==> src/rtl/dc_bsp_pkg.sv <==
// rtl/dc_bsp_pkg.sv - shared BSP constants and types used by the ASP interrupt aggregator
package dc_bsp_pkg;

  localparam logic [2:0] BSP_IRQ_EDGE_MASK     = 3'b101;
  localparam int         BSP_IRQ_HOLDOFF_WIDTH = 16;

  localparam logic [1:0] IRQ_CSR_PENDING = 2'd0;
  localparam logic [1:0] IRQ_CSR_ENABLE  = 2'd1;
  localparam logic [1:0] IRQ_CSR_RAW     = 2'd2;
  localparam logic [1:0] IRQ_CSR_HOLDOFF = 2'd3;

  typedef enum logic {
    IRQ_HOLD_IDLE = 1'b0,
    IRQ_HOLD_HOLD = 1'b1
  } irq_hold_state_e;

endpackage

==> src/rtl/asp_irq_aggregator_if.sv <==
// rtl/asp_irq_aggregator_if.sv - AVMM CSR window bundle for the interrupt aggregator
interface asp_irq_aggregator_if #(
  parameter int CSR_DATA_WIDTH = 64
);

  logic [1:0]                csr_address;
  logic                      csr_read;
  logic                      csr_write;
  logic [CSR_DATA_WIDTH-1:0] csr_writedata;
  logic [CSR_DATA_WIDTH-1:0] csr_readdata;
  logic                      csr_readdatavalid;
  logic                      csr_waitrequest;

  modport master (
    output csr_address, csr_read, csr_write, csr_writedata,
    input  csr_readdata, csr_readdatavalid, csr_waitrequest
  );

  modport slave (
    input  csr_address, csr_read, csr_write, csr_writedata,
    output csr_readdata, csr_readdatavalid, csr_waitrequest
  );

endinterface

==> src/rtl/asp_irq_source_latch.sv <==
// rtl/asp_irq_source_latch.sv - per-source edge/level detect with a write-1-to-clear pending bit
module asp_irq_source_latch #(
  parameter bit IS_EDGE = 1'b0
) (
  input  logic clk,
  input  logic reset_n,
  input  logic irq_in,
  input  logic irq_in_q,
  input  logic clr,
  output logic pending_next,
  output logic pending
);

  logic set_evt;
  logic pending_q;
  logic pending_d;

  // A new request beats a same-cycle clear; for level sources this also
  // keeps the bit set for as long as the input stays high.
  always_comb begin
    set_evt   = IS_EDGE ? (irq_in & ~irq_in_q) : irq_in;
    pending_d = set_evt | (pending_q & ~clr);
  end

  always_ff @(posedge clk or negedge reset_n) begin
    if (!reset_n) begin
      pending_q <= 1'b0;
    end else begin
      pending_q <= pending_d;
    end
  end

  assign pending_next = pending_d;
  assign pending      = pending_q;

endmodule

==> src/rtl/asp_irq_aggregator.sv <==
// rtl/asp_irq_aggregator.sv - pending/enable interrupt aggregator with re-arm holdoff and CSR window
module asp_irq_aggregator
  import dc_bsp_pkg::*;
#(
  parameter int                       NUM_IRQ        = 3,
  parameter int                       NUM_LINES      = 4,
  parameter logic [NUM_IRQ-1:0]       EDGE_MASK      = BSP_IRQ_EDGE_MASK,
  parameter logic [NUM_IRQ-1:0]       ENABLE_RESET   = '1,
  parameter int                       HOLDOFF_WIDTH  = BSP_IRQ_HOLDOFF_WIDTH,
  parameter logic [HOLDOFF_WIDTH-1:0] HOLDOFF_RESET  = '0,
  parameter int                       CSR_DATA_WIDTH = 64
) (
  input  logic                 clk,
  input  logic                 reset_n,
  input  logic [NUM_IRQ-1:0]   irq_in,
  output logic [NUM_LINES-1:0] irq_out,
  output logic                 irq_any,
  asp_irq_aggregator_if.slave  csr
);

  logic [NUM_IRQ-1:0]        irq_in_q;
  logic [NUM_IRQ-1:0]        pending_q;
  logic [NUM_IRQ-1:0]        pending_d;
  logic [NUM_IRQ-1:0]        pending_clr;
  logic [NUM_IRQ-1:0]        enable_q;
  logic [NUM_IRQ-1:0]        enable_d;
  logic [HOLDOFF_WIDTH-1:0]  holdoff_q;
  logic [HOLDOFF_WIDTH-1:0]  holdoff_d;
  logic [HOLDOFF_WIDTH-1:0]  cnt_q;
  logic [HOLDOFF_WIDTH-1:0]  cnt_d;
  irq_hold_state_e           state_q;
  irq_hold_state_e           state_d;
  logic [NUM_LINES-1:0]      irq_out_q;
  logic [NUM_LINES-1:0]      irq_out_d;
  logic                      irq_any_q;
  logic                      irq_any_d;
  logic [CSR_DATA_WIDTH-1:0] readdata_q;
  logic [CSR_DATA_WIDTH-1:0] readdata_d;
  logic                      rdv_q;
  logic                      rdv_d;
  logic                      pend_wr;
  logic                      en_wr;
  logic                      hold_wr;
  logic                      unused_wdata;

  assign pend_wr      = csr.csr_write && (csr.csr_address == IRQ_CSR_PENDING);
  assign en_wr        = csr.csr_write && (csr.csr_address == IRQ_CSR_ENABLE);
  assign hold_wr      = csr.csr_write && (csr.csr_address == IRQ_CSR_HOLDOFF);
  assign pending_clr  = pend_wr ? csr.csr_writedata[NUM_IRQ-1:0] : '0;
  assign unused_wdata = ^csr.csr_writedata;

  for (genvar i = 0; i < NUM_IRQ; i++) begin : g_src
    asp_irq_source_latch #(
      .IS_EDGE (EDGE_MASK[i])
    ) u_latch (
      .clk          (clk),
      .reset_n      (reset_n),
      .irq_in       (irq_in[i]),
      .irq_in_q     (irq_in_q[i]),
      .clr          (pending_clr[i]),
      .pending_next (pending_d[i]),
      .pending      (pending_q[i])
    );
  end

  always_comb begin
    enable_d  = en_wr   ? csr.csr_writedata[NUM_IRQ-1:0]       : enable_q;
    holdoff_d = hold_wr ? csr.csr_writedata[HOLDOFF_WIDTH-1:0] : holdoff_q;
  end

  // Holdoff arms only when software has just drained every enabled source;
  // the running count ignores later HOLDOFF writes.
  always_comb begin
    state_d = state_q;
    cnt_d   = cnt_q;
    case (state_q)
      IRQ_HOLD_IDLE: begin
        if (pend_wr && ((pending_d & enable_d) == '0) && (holdoff_q != '0)) begin
          state_d = IRQ_HOLD_HOLD;
          cnt_d   = holdoff_q;
        end
      end
      IRQ_HOLD_HOLD: begin
        cnt_d = cnt_q - HOLDOFF_WIDTH'(1);
        if (cnt_q == HOLDOFF_WIDTH'(1)) begin
          state_d = IRQ_HOLD_IDLE;
        end
      end
      default: begin
        state_d = IRQ_HOLD_IDLE;
        cnt_d   = '0;
      end
    endcase
  end

  always_comb begin
    irq_out_d = '0;
    if (state_q == IRQ_HOLD_IDLE) begin
      irq_out_d[NUM_IRQ-1:0] = pending_q & enable_q;
    end
    irq_any_d = |irq_out_d;
  end

  // Reads see register contents from before any write in the same cycle.
  always_comb begin
    readdata_d = '0;
    rdv_d      = csr.csr_read;
    if (csr.csr_read) begin
      case (csr.csr_address)
        IRQ_CSR_PENDING: readdata_d[NUM_IRQ-1:0]       = pending_q;
        IRQ_CSR_ENABLE:  readdata_d[NUM_IRQ-1:0]       = enable_q;
        IRQ_CSR_RAW:     readdata_d[NUM_IRQ-1:0]       = irq_in_q;
        IRQ_CSR_HOLDOFF: readdata_d[HOLDOFF_WIDTH-1:0] = holdoff_q;
        default:         readdata_d                    = '0;
      endcase
    end
  end

  always_ff @(posedge clk or negedge reset_n) begin
    if (!reset_n) begin
      irq_in_q   <= '0;
      enable_q   <= ENABLE_RESET;
      holdoff_q  <= HOLDOFF_RESET;
      cnt_q      <= '0;
      state_q    <= IRQ_HOLD_IDLE;
      irq_out_q  <= '0;
      irq_any_q  <= 1'b0;
      readdata_q <= '0;
      rdv_q      <= 1'b0;
    end else begin
      irq_in_q   <= irq_in;
      enable_q   <= enable_d;
      holdoff_q  <= holdoff_d;
      cnt_q      <= cnt_d;
      state_q    <= state_d;
      irq_out_q  <= irq_out_d;
      irq_any_q  <= irq_any_d;
      readdata_q <= readdata_d;
      rdv_q      <= rdv_d;
    end
  end

  assign irq_out               = irq_out_q;
  assign irq_any               = irq_any_q;
  assign csr.csr_readdata      = readdata_q;
  assign csr.csr_readdatavalid = rdv_q;
  assign csr.csr_waitrequest   = 1'b0;

endmodule

==> src/flat_wrapper.sv <==
// flat-port wrapper written by rule: the top's interface ports become plain ports
module asp_irq_aggregator_flat import dc_bsp_pkg::*;
#(
  parameter int                       NUM_IRQ        = 3,
  parameter int                       NUM_LINES      = 4,
  parameter logic [NUM_IRQ-1:0]       EDGE_MASK      = BSP_IRQ_EDGE_MASK,
  parameter logic [NUM_IRQ-1:0]       ENABLE_RESET   = '1,
  parameter int                       HOLDOFF_WIDTH  = BSP_IRQ_HOLDOFF_WIDTH,
  parameter logic [HOLDOFF_WIDTH-1:0] HOLDOFF_RESET  = '0,
  parameter int                       CSR_DATA_WIDTH = 64
)
  (clk, reset_n, irq_in, irq_out, irq_any, csr_csr_address, csr_csr_read, csr_csr_write, csr_csr_writedata, csr_csr_readdata, csr_csr_readdatavalid, csr_csr_waitrequest);
  asp_irq_aggregator_if #(.CSR_DATA_WIDTH(CSR_DATA_WIDTH)) csr_i ();
  input  logic clk;
  input  logic reset_n;
  input  logic [NUM_IRQ-1:0] irq_in;
  output logic [NUM_LINES-1:0] irq_out;
  output logic irq_any;
  input wire logic [$bits(csr_i.csr_address)-1:0] csr_csr_address;
  input wire logic [$bits(csr_i.csr_read)-1:0] csr_csr_read;
  input wire logic [$bits(csr_i.csr_write)-1:0] csr_csr_write;
  input wire logic [$bits(csr_i.csr_writedata)-1:0] csr_csr_writedata;
  output wire logic [$bits(csr_i.csr_readdata)-1:0] csr_csr_readdata;
  output wire logic [$bits(csr_i.csr_readdatavalid)-1:0] csr_csr_readdatavalid;
  output wire logic [$bits(csr_i.csr_waitrequest)-1:0] csr_csr_waitrequest;
  assign csr_i.csr_address = csr_csr_address;
  assign csr_i.csr_read = csr_csr_read;
  assign csr_i.csr_write = csr_csr_write;
  assign csr_i.csr_writedata = csr_csr_writedata;
  assign csr_csr_readdata = csr_i.csr_readdata;
  assign csr_csr_readdatavalid = csr_i.csr_readdatavalid;
  assign csr_csr_waitrequest = csr_i.csr_waitrequest;
  asp_irq_aggregator #(.NUM_IRQ(NUM_IRQ), .NUM_LINES(NUM_LINES), .EDGE_MASK(EDGE_MASK), .ENABLE_RESET(ENABLE_RESET), .HOLDOFF_WIDTH(HOLDOFF_WIDTH), .HOLDOFF_RESET(HOLDOFF_RESET), .CSR_DATA_WIDTH(CSR_DATA_WIDTH)) u_core (.clk(clk), .reset_n(reset_n), .irq_in(irq_in), .irq_out(irq_out), .irq_any(irq_any), .csr(csr_i));
endmodule
==> config.mk <==
export PLATFORM = ihp-sg13g2
export DESIGN_NAME = asp_irq_aggregator_flat
export DESIGN_NICKNAME = d
export VERILOG_FILES = /design/src/rtl/dc_bsp_pkg.sv /design/src/rtl/asp_irq_aggregator_if.sv /design/src/rtl/asp_irq_source_latch.sv /design/src/rtl/asp_irq_aggregator.sv /design/src/flat_wrapper.sv
export SDC_FILE = /design/constraint.sdc
export NUM_CORES = 1
export LEC_CHECK = 0
export BUFFER_PORTS_ARGS = -buffer_cell sg13g2_buf_2
export CORE_UTILIZATION = 44
export DETAILED_ROUTE_END_ITERATION = 8
export PLACE_DENSITY = 0.88
export REMOVE_ABC_BUFFERS = 1
export SLEW_MARGIN = 40
export SYNTH_ARGS = -nofsm -noshare
export SYNTH_HDL_FRONTEND = slang
export SYNTH_SLANG_ARGS = --single-unit
==> constraint.sdc <==
create_clock -name clk -period 1.3 [get_ports clk]
set_input_delay 0.065 -clock clk [delete_from_list [all_inputs] [get_ports clk]]
set_output_delay 0.065 -clock clk [all_outputs]
set_load 0.01 [all_outputs]
-- Yosys cells after proc, flatten, opt, wreduce, memory -nomap -nowiden
Index checks and enable logic that the tools add are counted.
- reductions and logical operators: 9
- add/sub/neg operators: 1
- bitwise gates (word level): 16
- eq/ne operators: 5
- muxes and demuxes: 11
- operators by type and width (kind ; number):
    16-bit 2-to-1 mux ; 2
    16-bit one-hot mux with 2 select lines ; 1
    16-bit by 1-bit equality test with 1-bit output (second input constant) ; 1
    16-bit nonzero test ; 1
    16-bit by 1-bit subtractor with 16-bit output (second input constant) ; 1
    13-bit 2-to-1 mux ; 1
    3-bit one-hot mux with 4 select lines ; 1
    3-bit 2-to-1 mux ; 3
    3-bit bitwise AND ; 2
    1-bit NOT ; 6
    1-bit bitwise AND ; 5
    1-bit logical AND ; 5
    2-bit equality test (second input constant) ; 2
    3-bit logical NOT ; 1
    1-bit OR ; 3
    3-bit OR reduction ; 1
    2-bit by 1-bit equality test with 1-bit output (second input constant) ; 1
    2-bit logical NOT ; 1
    1-bit 2-to-1 mux ; 2
    2-bit by 1-bit inequality test with 1-bit output (second input constant) ; 1
    1-bit one-hot mux with 2 select lines ; 1
- word-level logic and storage cells: 54
- register bits after elaboration: 111
- input bits: 73
- output and inout port bits: 71

-- Depth between registers and ports, before layout
Gate-level depths: netlist of run 1.
- word-level depth: 12
- gate-level depth with buffers: 8
- gate-level depth less buffers: 6

-- Hierarchy
A second synthesis of run 1 with hierarchy kept.
- cells, all modules: 281
- area, all modules: 5617.4 um^2
- by module, submodules not included (module ; cells each ; times used ; area an instance (um^2) ; sequential area each (um^2)):
    asp_irq_aggregator ; 270 ; 1 ; 5403.3 ; 2939.3
    asp_irq_source_latch (u_core.g_src[0].u_latch ...) ; 4 ; 2 ; 72.6 ; 49.0
    asp_irq_source_latch (u_core.g_src[1].u_latch) ; 3 ; 1 ; 68.9 ; 49.0

-- Worst setup path before layout of run 1
No wires, ideal clock.
- path kind: input port to flip-flop
- start: input csr_csr_address[1]
- end: register u_core.cnt_q[12]
- required time: 1.183 ns
- arrival: 1.156 ns
- setup time: 0.117 ns
- path buffers: 1
- stages: 7
- slack: 0.027 ns
- cells stage by stage: buf_8 -> nand3b_1 -> mux2_1 -> a21oi_2 -> nor4_2 -> mux2_1 -> and2_1
- word-level cells in the longest chain between the ends: 11
- elaborated cells between the ends (all ways): 20
- those cells by class: eq/ne: 2; mux: 2; bitwise: 10; reduce/logical: 6
- ends and longest elaborated chain (item ; RTL line ; source):
    start: declaration ; flat_wrapper.sv:19 ; input wire logic [$bits(csr_i.csr_address)-1:0] csr_csr_address;
    2-bit logical NOT ; asp_irq_aggregator.sv:46 ; assign pend_wr = csr.csr_write && (csr.csr_address == IRQ_CSR_PENDING);
    1-bit logical AND ; asp_irq_aggregator.sv:46 ;
    3-bit 2-to-1 mux ; asp_irq_aggregator.sv:49 ; assign pending_clr = pend_wr ? csr.csr_writedata[NUM_IRQ-1:0] : '0;
    1-bit NOT ; asp_irq_source_latch.sv:22 ; pending_d = set_evt | (pending_q & ~clr);
    1-bit bitwise AND ; asp_irq_source_latch.sv:22 ;
    1-bit OR ; asp_irq_source_latch.sv:22 ;
    3-bit bitwise AND ; asp_irq_aggregator.sv:78 ; if (pend_wr && ((pending_d & enable_d) == '0) && (holdoff_q != '0)) begin
    3-bit logical NOT ; asp_irq_aggregator.sv:78 ;
    1-bit logical AND * (2 in a row) ; asp_irq_aggregator.sv:78 ;
    2-bit by 1-bit inequality test with 1-bit output (no source line) * ; - ;
    end signal: assignment ; asp_irq_aggregator.sv:134 ; cnt_q <= cnt_d;
    end: declaration ; asp_irq_aggregator.sv:29 ; logic [HOLDOFF_WIDTH-1:0] cnt_q;
Mark *: on every way between the ends. The rest lies on a longest branch, timed or not.
A chain may end at the register's enable or synchronous reset.

-- Worst setup path in the final report of run 1
- start: register u_core.cnt_q[3]
- end: register u_core.cnt_q[11]
- word-level cells in the longest chain between the ends: 2
- ends and longest elaborated chain (item ; RTL line ; source):
    16-bit by 1-bit subtractor with 16-bit output ; asp_irq_aggregator.sv:84 ; cnt_d = cnt_q - HOLDOFF_WIDTH'(1);
    16-bit one-hot mux with 2 select lines ; asp_irq_aggregator.sv:76 ; case (state_q)
No other way between the ends.

==> results of run 1 <==
[path summary, 6_finish.rpt]
path / start / endpoint / slack (ps) / depth (start not counted)
max: u_core.cnt_q[3] / u_core.cnt_q[11] / 40 / 6
min: csr_csr_write / u_core.g_src[2].u_latch.pending / 70 / 4
max reg2reg: u_core.cnt_q[3] / u_core.cnt_q[11] / 40 / 6
min reg2reg: u_core.enable_q[1] / u_core.enable_q[1] / 300 / 2
max in group asynchronous: reset_n / u_core.csr.csr_readdata[15] / 510 / 4
min in group asynchronous: reset_n / u_core.csr.csr_readdata[11] / 340 / 2
[worst max-delay path, stage by stage, from the launching register on]
cell	delay, ps
dfrbpq_1	220
nor4_2	190
nor2b_1	150
nand2_1	130
or4_1	220
xnor2_1	110
mux2_1	120
[routing by layer]
layer | part of all wire [%] | global-route usage, %
Metal5 | 0 | 0
Metal4 | 5.5 | 0.280
Metal3 | 40 | 10.4
Metal2 | 54 | 19.5
[through the flow]
step / worst slack (ps) / setup TNS [ps] / hold WS, ps / utilization, %
6_report: 40.4 / 0 / 68.2 / 57.4
5_1_grt: -43.3 / -75.7 / 75.5 / 57.4
3_5_place_dp: 44.8 / 0 / 164 / 50.1
2_1_floorplan: 60.5 / 0 / 97.2 / -
4_1_cts: 0.963 / 0 / 23.2 / 56.2
3_3_place_gp: 54.6 / 0 / 164 / 50.1
[layout by cell type, fill, tap and decap left out, types with 6 or more instances in the layout]
cell	netlist	layout
inv_1	13	14
nor4_2	2	7
o21ai_1	14	14
nand2b_1	9	9
nand2_1	12	11
nor2_1	6	6
buf_2	0	51
and2_1	18	18
dfrbpq_1	63	60
mux2_1	32	32
nand3_1	6	6
tielo	1	50
buf_8	2	17
buf_1	55	44
dlygate4sd3_1	0	21
xnor2_1	6	6
[power groups by stage]
stage               combinational, mW  sequential [mW]  clock, mW
floorplan                       0.606             3.39          0
global placement                0.906             3.39          0
detailed placement              0.947             3.41          0
CTS                             0.995             3.39       1.47
global route                     1.15             3.45       1.57
finish                           1.05             3.42       1.45
[registers in the layout, summed over array words and instances (netlist names)]
signal                        count
u_core.holdoff_q                 16
u_core.irq_out                    3
u_core.irq_any                    1
u_core.csr.csr_readdata          16
u_core.cnt_q                     16
u_core.g_src.u_latch.pending      3
u_core.state_q                    1
u_core.enable_q                   3
u_core.irq_in_q                   3
u_core.csr.csr_readdatavalid      1
[cell type report]
class                      count  area [sq um]  share of cell area [%]
tie                           50           363                    5.20
clock inverter                 1          5.44                  0.0780
sequential                    63          3090                    44.3
multi-input combinational    146          1910                    27.4
timing repair buffer         117          1150                    16.5
inverter                      13          70.8                    1.01
clock buffer                  17           392                    5.61
[cells in the mapped netlist, drive strengths merged]
master | count | area share (%)
dfrbpq | 63 | 56
buf | 58 | 8.4
mux2 | 33 | 11
and2 | 18 | 3.0
o21ai | 14 | 2.3
inv | 13 | 1.3
nand2 | 12 | 1.6
nand2b | 10 | 1.8
nor4 | 9 | 2.2
nand3 | 6 | 0.99
nor2 | 6 | 0.80
xnor2 | 6 | 1.6
and3 | 5 | 1.2
nor3 | 5 | 0.96
a21o | 3 | 0.70
a21oi | 3 | 0.60
mux4 | 3 | 2.1
or4 | 3 | 0.80
a221oi | 2 | 0.53
nor2b | 2 | 0.33
xor2 | 2 | 0.53
a22oi | 1 | 0.20
nand3b | 1 | 0.23
nand4 | 1 | 0.20
or3 | 1 | 0.23
tielo | 1 | 0.13
[cells by family after synthesis]
group,Yosys count,share of synthesized area (%)
flops,63,56.4
compound gates,23,4.34
mux,36,13.1
simple gates,79,14.2
buf+inv,71,9.71
xor+xnor,8,2.12
other cells,1,0.133
[timing repair]
action / in CTS / in global routing
resized for setup: 0 / 11
hold buffers: 21 / 0
endpoints found under the setup margin: 0 / 16
setup buffers: 0 / 12
endpoints found under the hold margin: 32 / 0
==> out/qor.json, run 1 <==
{
  "timing": {
    "layout_min_cycle_time_ps": 1260,
    "setup_viol_count_final": 0,
    "layout_worst_path_cycle_share_pct": 96.9,
    "drv_fanout": 1,
    "achievable-frequency_mhz": 794,
    "max_slew_headroom_pct": 89.8,
    "pins_over_their_slew_limit": 0,
    "grt_setup_unrepaired": "true",
    "final.setup_skew_ps": 7.19,
    "timing_hold_violations_final": 0,
    "timing_worst_slew_pin_value_ps": 255
  },
  "yosys": {
    "post_synth.cell_area_avg_sq_um": 19.5,
    "synthesis.instances": 281,
    "synth_seq_area_share_pct": 56.4,
    "synth.cell_area_sq_um": 5470,
    "synth.ff_latch_count": 63,
    "yosys_warnings": 1,
    "synth.distinct_cells": 33
  },
  "route": {
    "drt-vias-per-instance": 5.84,
    "final_antenna_net_count": 0,
    "route.metal3.wl_um": 4520,
    "drt_wl_total_um": 11300,
    "routedWlPerCell_um": 27.7,
    "wl_metal4_um": 617,
    "drt-pass1-iter-count": 4,
    "drt-metal2-wl_um": 6130,
    "dr_total_vias": 2375,
    "post_route_drc": 0,
    "drt_iter0_drc": 213
  },
  "placed_design": {
    "place.detailed.hpwl_um": 7850,
    "globalplace.congestion": 0.576,
    "buffer_ports.inserted": 45,
    "postPlaceCellArea_sq_um": 6090,
    "number_of_cells_after_detailed_placement": 357
  },
  "global_routing": {
    "wire_length_of_the_first_global_routing_pass_um": 17000,
    "grt_max_degree": 17,
    "antenna_found_initial": 0,
    "grt.total_usage_pct": 7.25,
    "vias_in_the_first_global_route": 2401,
    "grt_remaining_overflow": 0
  },
  "cts": {
    "worst_skew_pair.late_latency_ps": 330,
    "cts.path.max_buffers": 2,
    "ctsRootBufferMaster": "buf_4",
    "cts.sinks": 63,
    "tritoncts": "done",
    "cts_htree_levels": 4,
    "cts_bufs_inserted": 17,
    "clkTransAtPathRegs_ps": 30
  },
  "power_and_ir_drop": {
    "switching_share_pct": 21.1,
    "power.share.sequential_pct": 57.7,
    "switching_power_mw": 1.25,
    "power-per-cell-area_nw_per_um2": 849,
    "worst_ir_drop_vdd_uv": 9030,
    "clock_power_share_pct": 24.5,
    "static-leakage-power_nw": 380,
    "total_power_mw": 5.93,
    "combinationalPowerShare_pct": 17.7,
    "cell_internal_pwr_mw": 4.67
  },
  "floorplan": {
    "floorplan.initialDensity_pct": 45.0,
    "floorplan.die_area_sq_um": 21500,
    "num_io_pins": 144,
    "fp.dieH_um": 147,
    "placeableCoreArea_sq_um": 12200,
    "fp-row-count": 29,
    "die_x_um": 147,
    "nWellTaps": 0
  },
  "setup_path": {
    "worstPathArrival_ps": 1470,
    "path_class": "flop to flop",
    "required_ps": 1510,
    "start_kind": "flop",
    "crit_path_end_kind": "flop",
    "critPathMaxFanout": 4
  },
  "finish": {
    "num-nets-final": 481,
    "filler_cell_count": 586,
    "finalInstanceArea_sq_um": 6980,
    "layout-drive-gt1-share_pct": 20.9,
    "syn_to_final_growth_pct": 27.6,
    "finish.cell_count_without_fillers": 407,
    "antenna-diode-count": 0
  },
  "run_status": {
    "outcome": "complete, but fails checks",
    "violations_in_the_final_reports": "fanout limit"
  },
  "min_path": {
    "hp-class": "input pin to flop"
  },
  "flow_run": {
    "drv_cap": 0
  }
}
No activity file was read; power rests on OpenSTA's default activity.
==> run 2: changes to the inputs <==
--- a/config.mk
+++ b/config.mk
@@ -5,7 +5,7 @@
 export SDC_FILE = /design/constraint.sdc
 export NUM_CORES = 1
 export LEC_CHECK = 0
-export BUFFER_PORTS_ARGS = -buffer_cell sg13g2_buf_2
+export BUFFER_PORTS_ARGS = -buffer_cell sg13g2_buf_4
 export CORE_UTILIZATION = 44
 export DETAILED_ROUTE_END_ITERATION = 8
 export PLACE_DENSITY = 0.88
==> constraint.sdc (replaced) <==
create_clock -name clk -period 1.3 [get_ports clk]
set_input_delay 0.26 -clock clk [delete_from_list [all_inputs] [get_ports clk]]
set_output_delay 0.26 -clock clk [all_outputs]
set_load 0.01 [all_outputs]
==> run 2 against run 1 <==
Net effect: the run still ends with fanout limit unresolved; final area rose by 0.75%; sequential cell count unchanged; critical path type unchanged; combinational power grew 5%; global-route usage shrank 0.58 points; clock power barely moved; highest routed layer is now Metal5; worst setup slack worse by 11 ps; via count down 8.3%; routed wire length fell by 6.3%; fmax shrank 0.86%.
==> out/qor.json, run 2 (synthesis gave the netlist of run 1 again) <==
{
  "run_status": {
    "outcome": "complete, but fails checks",
    "violations_in_the_final_reports": "fanout limit"
  },
  "finish": {
    "area_of_the_multi_input_gates": {"value": 1910, "unit": "sq um", "change": "about the same"},
    "seq_area": {"value": 3090, "unit": "sq um", "change": "about the same"},
    "finalInstanceArea": {"value": 7030, "unit": "sq um", "change": "+0.75%"},
    "layout.cells.most_common": "dfrbpq_1",
    "share_of_the_core_filled_with_cells_in_the_final_layout": {"value": 57.9, "unit": "%", "change": "+0.43 points"},
    "layout-drive-gt1-share": {"value": 23.7, "unit": "%", "change": "+2.8 points"},
    "layout_common_cells": "dfrbpq_1, tielo, buf_4, buf_1, mux2_1",
    "filler_cell_count": {"value": 574, "change": "-2.0%"},
    "syn_to_final_growth_pct": 28.5,
    "num-nets-final": {"value": 467, "change": "-2.9%"},
    "antenna-diode-count": {"value": 0, "change": "unchanged"}
  },
  "route": {
    "final_antenna_net_count": {"value": 0, "change": "unchanged"},
    "drt_wl_total": {"value": 10600, "unit": "um", "change": "-6.3%"},
    "drt_iter0_drc": {"value": 77, "change": "-64%"},
    "drt-pass1-iter-count": {"value": 4, "change": "unchanged"},
    "routedWlPerCell": {"value": 26.9, "unit": "um", "change": "-3.0%"},
    "dr_total_vias": {"value": 2179, "change": "-8.3%"},
    "post_route_drc": {"value": 0, "change": "unchanged"},
    "drt-vias-per-instance": {"value": 5.54, "change": "-5.0%"}
  },
  "global_routing": {
    "grt_max_degree": {"value": 17, "change": "unchanged"},
    "grt.total_usage": {"value": 6.67, "unit": "%", "change": "-0.58 points"},
    "vias_in_the_first_global_route": {"value": 2315, "change": "-3.6%"},
    "antenna_found_initial": {"value": 0, "change": "unchanged"},
    "grt_remaining_overflow": {"value": 0, "change": "unchanged"},
    "wire_length_of_the_first_global_routing_pass": {"value": 15600, "unit": "um", "change": "-8.4%"}
  },
  "timing": {
    "layout_worst_path_cycle_share": {"value": 97.7, "unit": "%", "change": "+0.84 points"},
    "drv_fanout": {"value": 1, "change": "unchanged"},
    "setup-tns-final": {"value": 0, "unit": "ps", "change": "unchanged"},
    "setup_viol_count_final": {"value": 0, "change": "unchanged"},
    "layout_min_cycle_time": {"value": 1270, "unit": "ps", "change": "+10.9 ps"},
    "achievable-frequency": {"value": 787, "unit": "MHz", "change": "-0.86%"},
    "timing_worst_slew_pin_value": {"value": 215, "unit": "ps", "change": "-39.3 ps"},
    "timing_hold_violations_final": {"value": 0, "change": "unchanged"},
    "max_slew_headroom": {"value": 91.4, "unit": "%", "change": "+1.6 points"},
    "grt_setup_unrepaired": "true",
    "final.setup_skew": {"value": 3.61, "unit": "ps", "change": "-3.58 ps"},
    "pins_over_their_slew_limit": {"value": 0, "change": "unchanged"}
  },
  "floorplan": {
    "placeableCoreArea": {"value": 12200, "unit": "sq um", "change": "unchanged"},
    "die_x": {"value": 147, "unit": "um", "change": "unchanged"},
    "floorplan.die_area": {"value": 21500, "unit": "sq um", "change": "unchanged"},
    "nWellTaps": {"value": 0, "change": "unchanged"},
    "fp.dieH": {"value": 147, "unit": "um", "change": "unchanged"},
    "floorplan.initialDensity": {"value": 45.0, "unit": "%", "change": "unchanged"},
    "fp-row-count": {"value": 29, "change": "unchanged"},
    "num_io_pins": {"value": 144, "change": "unchanged"}
  },
  "setup_path": {
    "critical_path.reg2reg.endpoint": "u_core.cnt_q[8]",
    "critPathMaxFanout": {"value": 8, "change": "+4"},
    "timing.reg2reg.worst_path_depth": {"value": 8, "change": "+2"},
    "worstSetupStartpoint": "u_core.holdoff_q[0]",
    "start_kind": "flop",
    "setup.reg_to_reg.worst_slack": {"value": 30, "unit": "ps", "change": "about the same"},
    "crit_path_end": "u_core.cnt_q[8]",
    "required": {"value": 1470, "unit": "ps", "change": "-40 ps"},
    "path_class": "flop to flop",
    "worstPathArrival": {"value": 1440, "unit": "ps", "change": "-30 ps"},
    "worst_r2r_startpoint": "u_core.holdoff_q[0]",
    "crit_path_end_kind": "flop"
  },
  "placed_design": {
    "place.detailed.hpwl": {"value": 8170, "unit": "um", "change": "+4.0%"},
    "globalplace.congestion": {"value": 0.576, "change": "unchanged"},
    "buffer_ports.inserted": {"value": 45, "change": "unchanged"},
    "postPlaceCellArea": {"value": 6490, "unit": "sq um", "change": "+6.5%"}
  },
  "power_and_ir_drop": {
    "power-per-cell-area": {"value": 842, "unit": "nW/um^2", "change": "-0.87%"},
    "static-leakage-power": {"value": 382, "unit": "nW", "change": "+0.55%"},
    "total_power": {"value": 5.92, "unit": "mW", "change": "-0.12%"},
    "worst_ir_drop_vdd": {"value": 14500, "unit": "uV", "change": "+61%"}
  },
  "cts": {
    "cts_htree_levels": {"value": 4, "change": "unchanged"},
    "clkTransAtPathRegs": {"value": 30, "unit": "ps", "change": "about the same"},
    "ctsRootBufferMaster": "buf_4",
    "tritoncts": "done",
    "cts_bufs_inserted": {"value": 17, "change": "unchanged"},
    "cts.path.max_buffers": {"value": 2, "change": "unchanged"},
    "worst_skew_pair.late_latency": {"value": 320, "unit": "ps", "change": "about the same"},
    "cts.sinks": {"value": 63, "change": "unchanged"}
  },
  "flow_run": {
    "drv_cap": {"value": 0, "change": "unchanged"}
  },
  "min_path": {
    "hp-class": "input pin to flop"
  }
}
==> run 2: changes by cell type in the layout (fill, tap and decap cells not counted), sizes merged <==
cell,before,now
buf,113,119
dlygate4sd3,21,1
==> run 2: worst max-delay path: stages (launching register included) <==
cell	delay, ps
dfrbpq_2	210
nor4_2	160
nand4_1	140
nand3_1	110
buf_1	110
nor4_2	40
buf_2	110
buf_8	90
a221oi_1	150
==> run 2: repair_timing <==
item,CTS,global route
setup buffers,0,6
gates resized for setup,0,14
endpoints found under the hold margin,0,1
hold buffers,0,1
endpoints found under the setup margin,0,16
==> run 2: worst min path at each step <==
stage	start	cells after the start	to	slack [ps]
global route	irq_in[2]	1	u_core.irq_in_q[2]	1
global placement	u_core.enable_q[1]	2	u_core.enable_q[1]	280
finish	irq_in[2]	1	u_core.irq_in_q[2]	30
floorplan	u_core.enable_q[1]	2	u_core.enable_q[1]	260
detailed placement	u_core.enable_q[1]	2	u_core.enable_q[1]	280
CTS	irq_in[0]	1	u_core.irq_in_q[0]	20
==> run 2: through the flow <==
stage,cells,setup WS (ps),hold slack (ps)
floorplan,272,-115,263
global placement,368,-98.5,280
detailed placement,368,-160,282
CTS,386,0.198,17.5
global route,393,-73.0,1.40
finish,393,29.5,28.9
==> run 2: cell type report <==
| type | instances | area share (%) |
|---|---|---|
| flip-flops and latches | 63 | 44.0 |
| multi-input cells | 146 | 27.1 |
| repair buffers | 103 | 17.1 |
| clock buffers | 17 | 5.57 |
| tie cells | 50 | 5.16 |
| inverters | 13 | 1.01 |
| clock inverters | 1 | 0.0774 |
==> run 2: routing by layer <==
metal	vias up	global-route usage [%]	wire [um]
Metal1	1136	-	-
Metal2	982	18.1	5890
Metal5	-	0	16
Metal3	59	9.42	4260
Metal4	2	0.215	395
==> run 2: where the power goes <==
| group | internal (mW) | switching (mW) | total (mW) |
|---|---|---|---|
| logic | 0.604 | 0.493 | 1.10 |
| registers | 3.18 | 0.220 | 3.40 |
| clock network | 0.926 | 0.499 | 1.42 |
==> run 3: changes to the inputs <==
--- a/config.mk
+++ b/config.mk
@@ -10,6 +10,7 @@
 export DETAILED_ROUTE_END_ITERATION = 8
 export PLACE_DENSITY = 0.88
 export REMOVE_ABC_BUFFERS = 1
+export SETUP_SLACK_MARGIN = 0.1
 export SLEW_MARGIN = 40
 export SYNTH_ARGS = -nofsm -noshare
 export SYNTH_HDL_FRONTEND = slang
==> run 3 against run 2 <==
Net effect: the flow finishes with violations (fanout limit, setup timing); non-clock buffer count grew 1; register-to-register slack got worse by 60 ps; global-route usage rose by 0.24 points; critical path depth unchanged; fmax is 4.6% lower; clock power about the same; worst setup slack lost 61 ps; cell count grew 0.25%; power grew 0.11%; first-iteration DRC count rose by 48%; largest power group unchanged; highest routed layer unchanged.
==> out/qor.json, run 3 (synthesis gave the netlist of run 1 again) <==
{
  "setup_path": {
    "worstSetupStartpoint": "u_core.g_src[1].u_latch.pending",
    "timing.reg2reg.worst_path_depth": {"value": 8, "change": "unchanged"},
    "setup.reg_to_reg.worst_slack": {"value": -30, "unit": "ps", "change": "-60 ps"},
    "worst_r2r_startpoint": "u_core.g_src[1].u_latch.pending",
    "critical_path.reg2reg.endpoint": "u_core.cnt_q[10]",
    "crit_chain": "nor2b_2 -> o21ai_1 -> nand3_1 -> buf_1 -> nor4_2 -> buf_2 -> buf_2 -> mux2_2",
    "crit_path_max_incr_delay": {"value": 190, "unit": "ps", "change": "-20 ps"},
    "cp_num_buf_inv": {"value": 3, "change": "unchanged"},
    "crit_path_end_kind": "flop",
    "start_kind": "flop",
    "path_class": "flop to flop",
    "timing.critical_path.max_delay_family": "simple AND/OR/NAND/NOR gates",
    "required": {"value": 1510, "unit": "ps", "change": "+40 ps"},
    "cp_num_cells": {"value": 8, "change": "unchanged"},
    "cp_slowest_cell": "dfrbpq_2",
    "critPathMostFrequentCell": "buf_2",
    "worstPathArrival": {"value": 1540, "unit": "ps", "change": "+100 ps"},
    "critPathMaxFanout": {"value": 3, "change": "-5"}
  },
  "route": {
    "drt-pass1-iter-count": {"value": 5, "change": "+1"},
    "dr_total_vias": {"value": 2228, "change": "+2.2%"},
    "highest-signal-layer": "Metal5",
    "drt-vias-per-instance": {"value": 5.65, "change": "+2.0%"},
    "routedWlPerCell": {"value": 27.7, "unit": "um", "change": "+3.0%"},
    "post_route_drc": {"value": 0, "change": "unchanged"},
    "wl_metal4": {"value": 636, "unit": "um", "change": "+61%"},
    "drt_wl_total": {"value": 10900, "unit": "um", "change": "+3.2%"},
    "final_antenna_net_count": {"value": 0, "change": "unchanged"},
    "route.metal3.wl": {"value": 4340, "unit": "um", "change": "+2.0%"},
    "drt-metal2-wl": {"value": 5890, "unit": "um", "change": "about the same"},
    "drt_iter0_drc": {"value": 114, "change": "+48%"}
  },
  "power_and_ir_drop": {
    "switching_share": {"value": 20.6, "unit": "%", "change": "+0.083 points"},
    "clock_power_share": {"value": 24.1, "unit": "%", "change": "about the same"},
    "worst_ir_drop_vdd": {"value": 14600, "unit": "uV", "change": "+0.23%"},
    "power-per-cell-area": {"value": 839, "unit": "nW/um^2", "change": "-0.38%"},
    "power.share.sequential": {"value": 57.3, "unit": "%", "change": "about the same"},
    "total_power": {"value": 5.93, "unit": "mW", "change": "+0.11%"},
    "static-leakage-power": {"value": 382, "unit": "nW", "change": "about the same"},
    "switching_power": {"value": 1.22, "unit": "mW", "change": "+0.51%"},
    "cell_internal_pwr": {"value": 4.71, "unit": "mW", "change": "about the same"},
    "combinationalPowerShare": {"value": 18.6, "unit": "%", "change": "about the same"}
  },
  "timing": {
    "layout_min_cycle_time": {"value": 1330, "unit": "ps", "change": "+60.8 ps"},
    "setup_slack": {"value": -31.3, "unit": "ps", "change": "-60.8 ps"},
    "drv_fanout": {"value": 1, "change": "unchanged"},
    "timing_hold_violations_final": {"value": 0, "change": "unchanged"},
    "grt_setup_unrepaired": "true",
    "timing_worst_slew_pin_value": {"value": 210, "unit": "ps", "change": "-5.25 ps"},
    "layout_worst_path_cycle_share": {"value": 102, "unit": "%", "change": "+4.7 points"},
    "achievable-frequency": {"value": 751, "unit": "MHz", "change": "-4.6%"},
    "max_slew_headroom": {"value": 91.6, "unit": "%", "change": "+0.21 points"},
    "setup_viol_count_final": {"value": 8, "change": "+8"},
    "final.hold.worst_slack": {"value": 26.5, "unit": "ps", "change": "-2.43 ps"},
    "pins_over_their_slew_limit": {"value": 0, "change": "unchanged"},
    "final.setup_skew": {"value": 4.71, "unit": "ps", "change": "+1.09 ps"}
  },
  "placed_design": {
    "place.detailed.hpwl": {"value": 8170, "unit": "um", "change": "unchanged"},
    "postPlaceCellArea": {"value": 6490, "unit": "sq um", "change": "unchanged"},
    "globalplace.congestion": {"value": 0.576, "change": "unchanged"},
    "place_ws": {"value": -160, "unit": "ps", "change": "unchanged"},
    "buffer_ports.inserted": {"value": 45, "change": "unchanged"}
  },
  "min_path": {
    "hold_start": "irq_in[0]",
    "hp-class": "input pin to flop",
    "min_delay_path_depth": {"value": 1, "change": "unchanged"},
    "min_delay_worst_endpoint": "u_core.irq_in_q[0]"
  },
  "finish": {
    "area_of_the_multi_input_gates": {"value": 1910, "unit": "sq um", "change": "unchanged"},
    "filler_cell_count": {"value": 567, "change": "-1.2%"},
    "antenna-diode-count": {"value": 0, "change": "unchanged"},
    "layout.cells.most_common": "dfrbpq_1",
    "layout_common_cells": "dfrbpq_1, tielo, buf_4, buf_1, mux2_1",
    "syn_to_final_growth_pct": 29.2,
    "share_of_the_core_filled_with_cells_in_the_final_layout": {"value": 58.2, "unit": "%", "change": "+0.28 points"},
    "num-nets-final": {"value": 468, "change": "+0.21%"},
    "layout-drive-gt1-share": {"value": 24.6, "unit": "%", "change": "+0.96 points"},
    "finalInstanceArea": {"value": 7070, "unit": "sq um", "change": "+0.49%"},
    "seq_area": {"value": 3090, "unit": "sq um", "change": "unchanged"}
  },
  "run_status": {
    "violations_in_the_final_reports": "fanout limit, setup timing",
    "outcome": "complete, but fails checks"
  },
  "cts": {
    "clkTransAtPathRegs": {"value": 30, "unit": "ps", "change": "about the same"},
    "tritoncts": "done",
    "ctsRootBufferMaster": "buf_4",
    "cts_htree_levels": {"value": 4, "change": "unchanged"},
    "cts_bufs_inserted": {"value": 17, "change": "unchanged"},
    "cts.sinks": {"value": 63, "change": "unchanged"},
    "cts.path.max_buffers": {"value": 2, "change": "unchanged"},
    "worst_skew_pair.late_latency": {"value": 330, "unit": "ps", "change": "about the same"}
  },
  "floorplan": {
    "fp-row-count": {"value": 29, "change": "unchanged"},
    "num_io_pins": {"value": 144, "change": "unchanged"},
    "nWellTaps": {"value": 0, "change": "unchanged"},
    "placeableCoreArea": {"value": 12200, "unit": "sq um", "change": "unchanged"},
    "floorplan.initialDensity": {"value": 45.0, "unit": "%", "change": "unchanged"},
    "fp.dieH": {"value": 147, "unit": "um", "change": "unchanged"},
    "floorplan.die_area": {"value": 21500, "unit": "sq um", "change": "unchanged"},
    "die_x": {"value": 147, "unit": "um", "change": "unchanged"}
  },
  "flow_run": {
    "drv_cap": {"value": 0, "change": "unchanged"}
  },
  "global_routing": {
    "grt_remaining_overflow": {"value": 0, "change": "unchanged"},
    "wire_length_of_the_first_global_routing_pass": {"value": 16200, "unit": "um", "change": "+3.9%"},
    "vias_in_the_first_global_route": {"value": 2361, "change": "+2.0%"},
    "grt_max_degree": {"value": 17, "change": "unchanged"},
    "antenna_found_initial": {"value": 0, "change": "unchanged"},
    "grt.total_usage": {"value": 6.91, "unit": "%", "change": "+0.24 points"}
  }
}
==> run 3: cell types whose count changed in the layout (fill, tap and decap cells not counted) <==
cell and change:
buf_8 +2, inv_2 +1, dlygate4sd3_1 -1, buf_1 -1
buf_2 +1, inv_1 -1
==> run 3: area by class of cell <==
type | instances | share of cell area (%)
clock inverters | 1 | 0.0770
repair buffers | 104 | 17.5
tie cells | 50 | 5.13
flip-flops and latches | 63 | 43.8
multi-input cells | 146 | 27.0
inverters | 13 | 1.03
clock buffers | 17 | 5.54
==> run 3: timing repair <==
action	in CTS	in global routing
gates resized for setup	11	9
hold buffers	0	0
pin swaps	9	6
setup endpoints to repair	16	17
setup buffers	4	4
==> run 3: worst max path at each step <==
stage                             endpoint  slack (ps)
after floorplan            u_core.cnt_q[0]        -110
after global placement     u_core.cnt_q[7]        -100
after detailed placement   u_core.cnt_q[8]        -160
after CTS                  u_core.cnt_q[1]          50
after global routing       u_core.cnt_q[1]        -120
final                     u_core.cnt_q[10]         -30
==> run 3: power groups by stage <==
stage | combinational (mW) | sequential (mW) | clock (mW)
finish | 1.10 | 3.40 | 1.43
global route | 1.20 | 3.43 | 1.55
CTS | 1.07 | 3.39 | 1.45
detailed placement | 1.05 | 3.39 | 0
global placement | 0.998 | 3.38 | 0
floorplan | 0.606 | 3.39 | 0
==> run 3: metal layers <==
layer / global-route usage (%) / vias to the layer above
Metal3: 9.77 / 80
Metal5: 0 / -
Metal4: 0.495 / 5
Metal2: 18.5 / 1004
Metal1: - / 1139
==> run 3: metrics by stage <==
stage	setup TNS [ps]	instances
2_1_floorplan	-1030	272
3_3_place_gp	-1100	368
3_5_place_dp	-2060	368
4_1_cts	0	390
5_1_grt	-1390	394
6_report	-90.5	394
==> run 3: worst register-to-register path, stage delays in order (launching register included) <==
cell and delay (ps):
dfrbpq_2 190, nor2b_2 90, o21ai_1 130, nand3_1 180, buf_1 110, nor4_2 120, buf_2 140, buf_2 90
mux2_2 170
